<file path="config.mk">
export PLATFORM = asap7
export DESIGN_NAME = insn_enc
export DESIGN_NICKNAME = d
export VERILOG_FILES = /design/src/rtl/insn_enc.sv
export SDC_FILE = /design/constraint.sdc
export NUM_CORES = 1
export LEC_CHECK = 0
export BUFFER_PORTS_ARGS = -buffer_cell BUFx2_ASAP7_75t_R
export CORE_UTILIZATION = 27
export CORNER = WC
export DETAILED_ROUTE_END_ITERATION = 10
export GPL_ROUTABILITY_DRIVEN = 0
export SYNTH_ARGS = -nofsm -noshare
export SYNTH_HDL_FRONTEND = slang
export SYNTH_SLANG_ARGS = --single-unit
</file>
<file path="constraint.sdc">
# times in ps, capacitances in fF
create_clock -name clk -period 1170 [get_ports clk]
set_input_delay 175.5 -clock clk [delete_from_list [all_inputs] [get_ports clk]]
set_output_delay 175.5 -clock clk [all_outputs]
set_load 10 [all_outputs]
</file>
<file path="src/rtl/insn_enc.sv">
// Field-bundle to RV32 instruction encoder with a small output FIFO.
// Each word is encoded as it is accepted and queued together with a flag for an unencodable immediate or an unknown opcode.
module insn_enc #(
    parameter int DWIDTH = 32,
    parameter int DEPTH  = 2
) (
    input  logic              clk,
    input  logic              reset,
    input  logic              in_valid_i,
    output logic              in_ready_o,
    input  logic [6:0]        opcode_i,
    input  logic [4:0]        rd_i,
    input  logic [4:0]        rs1_i,
    input  logic [4:0]        rs2_i,
    input  logic [2:0]        funct3_i,
    input  logic [6:0]        funct7_i,
    input  logic [31:0]       imm_i,
    output logic              out_valid_o,
    input  logic              out_ready_i,
    output logic [DWIDTH-1:0] insn_o,
    output logic              err_o,
    output logic [15:0]       count_o
);

    localparam int AW = $clog2(DEPTH);
    localparam logic [AW-1:0] LAST_PTR = AW'(DEPTH - 1);
    localparam logic [AW:0]   FULL_OCC = (AW + 1)'(DEPTH);

    localparam logic [6:0] OP_R_TYPE   = 7'b0110011;
    localparam logic [6:0] OP_IMM      = 7'b0010011;
    localparam logic [6:0] OP_LOADS    = 7'b0000011;
    localparam logic [6:0] OP_JALR     = 7'b1100111;
    localparam logic [6:0] OP_STORES   = 7'b0100011;
    localparam logic [6:0] OP_BRANCHES = 7'b1100011;
    localparam logic [6:0] OP_JAL      = 7'b1101111;
    localparam logic [6:0] OP_LUI      = 7'b0110111;
    localparam logic [6:0] OP_AUIPC    = 7'b0010111;

    logic [DWIDTH-1:0] enc_insn;
    logic              enc_err;
    logic              fits12;
    logic              fits13;
    logic              fits21;
    logic              is_shift;

    logic [DWIDTH-1:0] mem_insn [DEPTH];
    logic              mem_err  [DEPTH];
    logic [AW-1:0]     wptr;
    logic [AW-1:0]     rptr;
    logic [AW:0]       occ;
    logic              full;
    logic              push;
    logic              pop;

    // A sign-extended immediate fits its field when every bit above the field's sign bit matches it.
    assign fits12   = (&imm_i[31:11]) | ~(|imm_i[31:11]);
    assign fits13   = (&imm_i[31:12]) | ~(|imm_i[31:12]);
    assign fits21   = (&imm_i[31:20]) | ~(|imm_i[31:20]);
    assign is_shift = (funct3_i == 3'b001) || (funct3_i == 3'b101);

    always_comb begin
        enc_insn = 32'h0000_0013;
        enc_err  = 1'b1;
        case (opcode_i)
            OP_R_TYPE: begin
                enc_insn = {funct7_i, rs2_i, rs1_i, funct3_i, rd_i, opcode_i};
                enc_err  = 1'b0;
            end
            OP_IMM: begin
                if (is_shift) begin
                    enc_insn = {funct7_i, imm_i[4:0], rs1_i, funct3_i, rd_i, opcode_i};
                    enc_err  = |imm_i[31:5];
                end else begin
                    enc_insn = {imm_i[11:0], rs1_i, funct3_i, rd_i, opcode_i};
                    enc_err  = ~fits12;
                end
            end
            OP_LOADS, OP_JALR: begin
                enc_insn = {imm_i[11:0], rs1_i, funct3_i, rd_i, opcode_i};
                enc_err  = ~fits12;
            end
            OP_STORES: begin
                enc_insn = {imm_i[11:5], rs2_i, rs1_i, funct3_i, imm_i[4:0], opcode_i};
                enc_err  = ~fits12;
            end
            OP_BRANCHES: begin
                enc_insn = {imm_i[12], imm_i[10:5], rs2_i, rs1_i, funct3_i,
                            imm_i[4:1], imm_i[11], opcode_i};
                enc_err  = imm_i[0] | ~fits13;
            end
            OP_JAL: begin
                enc_insn = {imm_i[20], imm_i[10:1], imm_i[11], imm_i[19:12], rd_i, opcode_i};
                enc_err  = imm_i[0] | ~fits21;
            end
            OP_LUI, OP_AUIPC: begin
                enc_insn = {imm_i[31:12], rd_i, opcode_i};
                enc_err  = |imm_i[11:0];
            end
            default: begin
                enc_insn = 32'h0000_0013;
                enc_err  = 1'b1;
            end
        endcase
    end

    // Ready depends on registered occupancy only, so a same-cycle pop never frees a full buffer.
    assign full        = (occ == FULL_OCC);
    assign in_ready_o  = ~full;
    assign out_valid_o = (occ != '0);
    assign push        = in_valid_i & in_ready_o;
    assign pop         = out_valid_o & out_ready_i;
    assign insn_o      = out_valid_o ? mem_insn[rptr] : '0;
    assign err_o       = out_valid_o ? mem_err[rptr] : 1'b0;

    always_ff @(posedge clk) begin
        if (push) begin
            mem_insn[wptr] <= enc_insn;
            mem_err[wptr]  <= enc_err;
        end
    end

    always_ff @(posedge clk or posedge reset) begin
        if (reset) begin
            wptr    <= '0;
            rptr    <= '0;
            occ     <= '0;
            count_o <= '0;
        end else begin
            if (push) begin
                wptr <= (wptr == LAST_PTR) ? '0 : wptr + 1'b1;
            end
            if (pop) begin
                rptr    <= (rptr == LAST_PTR) ? '0 : rptr + 1'b1;
                count_o <= count_o + 16'd1;
            end
            case ({push, pop})
                2'b10:   occ <= occ + 1'b1;
                2'b01:   occ <= occ - 1'b1;
                default: occ <= occ;
            endcase
        end
    end

endmodule

</file>
; Word level (Yosys, flattened, before mapping)
; Memory sizes are Yosys's and may differ from the RTL's.
; Index checks and enable logic that the tools add are counted.
[word_totals]
out_inout_bits = 51
wordCells = 64
input_bits = 68
n_memories = 2
ff_bits = 20
ram_bits = 66
rom_bits = 0
latch_bits = 0
[op_classes]
n_mul = 0
reduce_logical = 14
shift = 0
n_div = 0
n_lt_le_gt_ge = 0
n_bitwise = 14
muxes = 11
n_eq_ne = 14
addsub = 5
[memory_table]
columns = memory, words, word_bits, rd, rd_clocked_by_memory_dff, write_ports, line_no
row1 = mem_insn, 2, 32, 1, 0, 1, 46  ; logic [DWIDTH-1:0] mem_insn [DEPTH];
row2 = mem_err, 2, 1, 1, 0, 1, 47  ; logic mem_err [DEPTH];
[op_table]
columns = operator, count
row1 = case mux 32 bit (7 select lines), 1
row2 = two-way mux 32 bit, 2
row3 = OR reduction 27 bit, 1
row4 = OR reduction 12 bit, 2
row5 = "== test 7 x 6 -> 1 bit, second input constant", 3
row6 = "== test 7 bit, second input constant", 3
row7 = AND reduction 21 bit, 1
row8 = OR reduction 21 bit, 1
row9 = AND reduction 20 bit, 1
row10 = OR reduction 20 bit, 1
row11 = "adder 16 x 1 -> 16 bit, second input constant", 1
row12 = "== test 7 x 5 -> 1 bit, second input constant", 2
row13 = AND reduction 12 bit, 1
row14 = "== test 7 x 2 -> 1 bit, second input constant", 1
row15 = inverter 1 bit, 7
row16 = two-way mux 1 bit, 6
row17 = case mux 1 bit (6 select lines), 1
row18 = OR 1 bit, 5
row19 = "== test 2 bit, second input constant", 2
row20 = case mux 2 bit (2 select lines), 1
row21 = nonzero test 2 bit, 2
row22 = OR reduction 2 bit, 2
row23 = "== test 3 x 1 -> 1 bit, second input constant", 1
row24 = "== test 3 bit, second input constant", 1
row25 = 7 further kinds, 9

; Depth between registers and ports, before layout
; Gate-level depths: netlist (run 1).
[depth]
word_depth = 6
mapped_depth = 8
ltp_nobuf = 6

; Least setup slack after synthesis (run 1)
; No wires, ideal clock.
[synth_timing]
path_kind = input to register
from = input port out_ready_i
to = register count_o[15]
arrival_time_ps = 573.9
cell_stages = 6
slack_ps = 554.2
setup_ps = 41.9
required_time_ps = 1128.1
path_buffers = 0
cell_sequence = INVx1 > OR5x2 > OR5x2 > OR4x2 > OR5x1 > XNOR2x1
[synth_between]
elab_chain_cells = 1
[synth_rtl]
columns = element, line_no
row1 = "start, declared", 19  ; input logic out_ready_i,
row2 = bitwise AND 1 bit, 111  ; assign pop = out_valid_o & out_ready_i;
row3 = "end signal, assigned", 134  ; count_o <= count_o + 16'd1;
row4 = "end, declared", 22  ; output logic [15:0] count_o
; No other way between the ends.
; A chain may end at the register's enable or synchronous reset.

; Worst setup path after layout (run 1)
[layout_timing]
from = register occ[0]
to = output port err_o
[layout_between]
elab_chain_cells = 2
[layout_rtl]
columns = element, line_no
row1 = "start, declared", 50  ; logic [AW:0] occ;
row2 = "start signal, assigned", 137  ; 2'b10: occ <= occ + 1'b1;
row3 = "start signal, assigned", 138  ; 2'b01: occ <= occ - 1'b1;
row4 = nonzero test 2 bit, 109  ; assign out_valid_o = (occ != '0);
row5 = two-way mux 1 bit, 113  ; assign err_o = out_valid_o ? mem_err[rptr] : 1'b0;
row6 = "end, declared", 21  ; output logic err_o,
; No other way between the ends.

==> results of run 1 <==
==> worst max-delay path: stages, from the launching register on <==
cell	delay, ps
DFFASRHQNx1	126
AND2x4	48
INVx2	75
OA211x2	73
BUFx2	62
==> sequential cells by signal, summed over array words and instances, names as in the netlist <==
signal	count
mem_insn	60
count_o	16
mem_err	2
occ	2
rptr	1
wptr	1
==> synth_stat cells <==
master / count / area share
BUFx2: 59 / 0.063
AND5x1: 3 / 0.0051
OA31x2: 1 / 0.0032
TIEHIx1: 1 / 0.00064
XNOR2x1: 2 / 0.0051
AOI211x1: 1 / 0.0025
OR4x1: 9 / 0.013
OR2x2: 16 / 0.020
AND4x1: 7 / 0.010
AND2x2: 14 / 0.018
OAI21x1: 4 / 0.0068
AO222x2: 11 / 0.028
OR4x2: 2 / 0.0034
OA22x2: 1 / 0.0021
XOR2x2: 1 / 0.0023
OA21x2: 59 / 0.088
DFFHQNx1: 62 / 0.26
INVx1: 61 / 0.039
AO22x1: 13 / 0.025
NOR3x1: 2 / 0.0047
NAND2x1: 90 / 0.11
AO32x1: 4 / 0.0068
OR3x1: 10 / 0.013
AOI221x1: 1 / 0.0030
OR5x1: 4 / 0.0068
OR5x2: 2 / 0.0038
NAND3x1: 1 / 0.0023
AOI21x1: 1 / 0.0017
OAI22x1: 1 / 0.0021
DFFASRHQNx1: 20 / 0.11
XNOR2x2: 13 / 0.030
AO221x1: 2 / 0.0042
OA211x2: 36 / 0.061
AO21x1: 9 / 0.011
AND2x4: 1 / 0.0021
NOR2x1: 9 / 0.011
AND3x1: 10 / 0.013
==> final timing paths <==
path / endpoint / slack (ps) / cells after the start
setup / recovery: err_o / 506 / 4
hold / removal: mem_insn[0][20] / 78 / 1
setup reg to reg: count_o[15] / 572 / 6
hold reg to reg: mem_insn[0][20] / 78 / 1
max in group asynchronous: rptr / 976 / 2
min in group asynchronous: count_o[7] / 140 / 2
==> final cells by class <==
cell class / count / area share
tie cells: 20 / 0.0110
well taps: 116 / 0.0427
flip-flops and latches: 82 / 0.324
inverters: 61 / 0.0339
multi-input cells: 340 / 0.455
repair buffers: 121 / 0.112
clock buffers: 11 / 0.0151
clock inverters: 5 / 0.00552
==> power breakdown <==
part | internal [mW] | switching [mW] | total [mW]
combinational | 0.104 | 0.173 | 0.277
sequential | 0.120 | 0.0224 | 0.143
clock | 0.0160 | 0.0240 | 0.0401
total | 0.240 | 0.219 | 0.460
==> kinds of logic after synthesis <==
kind of cell / synth area share
flip-flops: 0.373
AO/OA/AOI/OAI: 0.245
buffers and inverters: 0.101
AND/OR/NAND/NOR: 0.242
XOR/XNOR: 0.0378
other: 0.000636
==> per-stage QoR <==
stage	setup WS [ps]	instances	util	hold slack, ps
after floorplan	554	562	-	76.7
after global placement	519	740	0.311	79.0
after detailed placement	518	740	0.311	79.7
after CTS	492	756	0.318	79.4
after global routing	472	756	0.318	83.7
final	506	756	0.318	78.3
==> per-layer routing <==
metal	wire (um)	vias up	share of wire
M4	129	95	0.079
M1	-	2002	-
M6	0	0	0
M2	660	2702	0.40
M7	0	-	0
M3	750	284	0.46
M5	90	2	0.055
==> placed cells by master, fill, tap and decap left out, drive strengths merged, types with 10 or more instances in the layout <==
cell type | synthesis | layout
BUF | 59 | 132
NAND2 | 90 | 90
TIEHI | 1 | 20
AND2 | 15 | 15
INV | 61 | 66
DFFHQN | 62 | 62
OR2 | 16 | 16
AO222 | 11 | 11
AND3 | 10 | 10
AO22 | 13 | 13
OA211 | 36 | 36
OR4 | 11 | 11
OA21 | 59 | 59
XNOR2 | 15 | 15
OR3 | 10 | 10
DFFASRHQN | 20 | 20
==> run summary, run 1 <==
CP startpoint: occ[0]
Hold_buf cts: 0
M2 Use GR: 0.140
Total power: 0.460 mW
Area Overhead vs Synth: 15.2%
Routed via count: 5085
Die area: 322 sq um
M3 Resource Use GR: 0.115
Actual slew at the worst max-slew pin: 258 ps
Sequential area share after synthesis: 0.373
Pwr per Cell Area: 5810 mW/mm^2
Initial core utilization: 0.276
TritonCTS Sinks: 82
Final TNS setup: 0 ps
Cell variety after synth: 37
Final hold vios: 0
GRT Util Overall: 0.0608
Syn Inst Count: 543
Final ANT Viol Nets: 0
Initial DRC count: 135
Share of post-route cells with drive strength above 1: 0.461
Status: completed
Yosys reg bits: 82
Nets: 703
Clock buffer depth: 2
Clock H-tree levels: 3
Vias/cell: 6.73
Mapped cell area: 68.7 sq um
Crit path max fanout: 35
Hpwl dp: 1230 um
Hold path start: mem_insn[0][20]
Number of fill cells: 1286
Resized cells post-CTS: 0
Drt first pass iters: 4
DR WL/cell: 2.16 um
Crit path time final: 664 ps
Die Ht: 18.0 um
Multi-input combinational cell area: 36.1 sq um
Core area: 249 sq um
Cell row count: 58
Drt total wl: 1630 um
CP Data Arrival Time: 489 ps
# diodes: 0
Hold/Removal Path Class: reg -> reg
Fmax: 1510 MHz
Worst EP required: 995 ps
M4 Usage GRT: 0.0176
Largest net degree at the start of global routing: 64
Clock Skew: 9.04 ps
Pins over their slew limit: 0
CTS root buffer: BUFx4
Width of the die: 18.0 um
GR peak layer: M2
Leakage power: 818 nW
RSZ-0062 raised after global routing: no
Worst skew pair latency: 96 ps
Placed standard-cell area: 77.6 sq um
Vias in the first global route: 4742
Setup Buffers After CTS: 0
TritonCTS Buffers: 9
Register Area: 25.7 sq um
Final setup vio count: 0
# IOs: 119
Rel. slew slack: 0.192
IO Port Bufs: 118
Grt ovf: 0
Max cap viols: 0
Max VDD drop: 0.00152 V
DRC violations left: 0
Critical Path Source Type: register
Avg Inst Size Synth: 0.127 sq um
Reg-to-Reg Start: occ[0]
Setup Crit Path Kind: reg -> out
Clk slew on worst S/H paths: 43 ps
Fin area: 79.2 sq um
CTS tree: built
Final period utilization: 0.568
Crit end category: primary output
First-pass GRT wire length: 2460 um
Synth Warn #: 1
Power figures use the tool's default switching activity.
==> run 2: changes to the inputs <==
clock period = 570 ps   (was 1170 ps; I/O delays follow)
==> run 2 against run 1 <==
Die area is the same. Routed wire length fell by 6.6%. Design area up 2.8%. Register-to-register slack got worse by 550 ps. Critical path type is now reg -> reg.
==> run summary, run 2 (synthesis gave the netlist of run 1 again) <==
Status: completed
Grt ovf: 0 (unchanged)
Drt total wl: 1530 um (-6.6%)
Routed via count: 5022 (-1.2%)
Largest reg by FF count: mem_insn
Reg-to-Reg Start: occ[1]
Largest net degree at the start of global routing: 57 (-11%)
Hold_ws: 34.7 ps (-43.6 ps)
Clk slew on worst S/H paths: 42 ps (about the same)
IO Port Bufs: 118 (unchanged)
Crit path time final: 548 ps
# diodes: 0 (unchanged)
Reg-to-reg slack, setup: 22 ps (-550 ps)
DRC violations left: 0 (unchanged)
Die area: 322 sq um (unchanged)
Critical R2R Capture: count_o[15]
TritonCTS Buffers: 9 (unchanged)
Max cap viols: 0 (unchanged)
Area Overhead vs Synth: 18.4%
Width of the die: 18.0 um (unchanged)
Number of flip-flops under the largest register name: 60 (unchanged)
Fmax: 1820 MHz
# IOs: 119 (unchanged)
Vias/cell: 6.56 (-2.5%)
CTS tree: built
Pins over their slew limit: 0 (unchanged)
GRT Util Overall: 0.0577 (-0.00315)
Max VDD drop: 0.00394 V (+160%)
Cell row count: 58 (unchanged)
Worst skew pair latency: 96 ps (about the same)
Initial core utilization: 0.276 (unchanged)
Drt first pass iters: 4 (unchanged)
Core area: 249 sq um (unchanged)
M2 wire length: 670 um (+1.5%)
Initial DRC count: 135 (unchanged)
Worst R2R Path Depth: 6 (unchanged)
Top Registers: mem_insn x60, count_o x16
Leakage power: 851 nW (+4.0%)
CP Data Arrival Time: 615 ps (+126 ps)
DR WL/cell: 1.99 um (-7.8%)
Most frequent cells in the layout: 124 x BUFx2, 90 x NAND2x1, 62 x DFFHQNx1
Vias in the first global route: 4638 (-2.2%)
Hpwl dp: 1190 um (-3.5%)
Critical Path Source Type: register
RSZ-0062 raised after global routing: no
Pwr per Cell Area: 11900 mW/mm^2 (+110%)
M3 WL: 639 um (-15%)
Setup Crit Path Kind: reg -> reg
Most common cell after layout, fill and taps aside: BUFx2
Post-Route Utilization: 0.326 (+0.00877)
Clock H-tree levels: 3 (unchanged)
Worst EP required: 637 ps (-357 ps)
Critical Path Sink: count_o[15]
Nets: 713 (+1.4%)
Actual slew at the worst max-slew pin: 253 ps (-5.80 ps)
Hold/Removal Path Class: in -> reg
Final period utilization: 0.961
Clock buffer depth: 2 (unchanged)
Final setup vio count: 0 (unchanged)
Hold path start: out_ready_i
Hold_buf cts: 0 (unchanged)
Final ANT Viol Nets: 0 (unchanged)
Final TNS setup: 0 ps (unchanged)
Share of post-route cells with drive strength above 1: 0.468 (+0.00675)
Highest metal used: M5
Die Ht: 18.0 um (unchanged)
Clock Skew: 7.82 ps (-1.22 ps)
Wire length on M4: 184 um (+43%)
CP startpoint: occ[1]
First-pass GRT wire length: 2370 um (-3.6%)
Crit path max fanout: 5 (-86%)
Rel. slew slack: 0.211 (+0.0181)
Crit end category: register
Final hold vios: 0 (unchanged)
CTS root buffer: BUFx4
TritonCTS Sinks: 82 (unchanged)
[run 2: worst max-delay path, cell delays in order (launching register included)]
cell,delay [ps]
DFFASRHQNx1,111
AND2x4,41
OR5x2,87
OR5x2,88
OR4x2,87
OR5x1,83
XNOR2x1,21
[run 2: worst min-delay path by stage]
stage	to	slack, ps	depth (start not counted)
after global routing	occ[1]	30	3
after global placement	mem_insn[0][20]	79	1
final	occ[1]	35	3
after CTS	occ[1]	32	3
after floorplan	mem_insn[0][20]	77	1
after detailed placement	mem_insn[0][20]	80	1
[run 2: repair_timing]
| action | 4_1_cts | 5_1_grt |
|---|---|---|
| endpoints found under the hold margin | 0 | 0 |
| endpoints found under the setup margin | 19 | 31 |
| setup buffers | 2 | 0 |
| gates resized for setup | 0 | 2 |
[run 2: power breakdown]
group	internal, mW	leakage (nW)	switching [mW]	total [mW]
logic	0.222	569	0.359	0.581
clock network	0.0474	39.3	0.0531	0.100
registers	0.246	242	0.0436	0.290
[run 2: area by class of cell]
cell class / instances / area (sq um)
fill: 1237 / 168
multi-input combinational: 340 / 36.1
sequential: 82 / 25.7
timing repair buffer: 131 / 10.0
tap: 116 / 3.38
inverter: 61 / 2.67
clock buffer: 11 / 1.56
clock inverter: 5 / 1.18
tie: 20 / 0.875
[run 2: routing by layer]
layer  vias up  track usage
M1        2023            -
M3         256       0.0992
M5           0       0.0128
M7           -            0
M2        2695        0.141
M4          48       0.0329
M6           0            0
[run 2: metrics by stage]
stage	power (mW)	instances	cell area, sq um	worst slack [ps]
after floorplan	0.819	562	69.6	-0.293
after CTS	0.982	766	81.4	9.70
after detailed placement	0.881	748	78.4	27.8
after global placement	0.880	748	78.4	31.4
final	0.972	766	81.4	22.0
after global routing	1.01	766	81.4	4.18
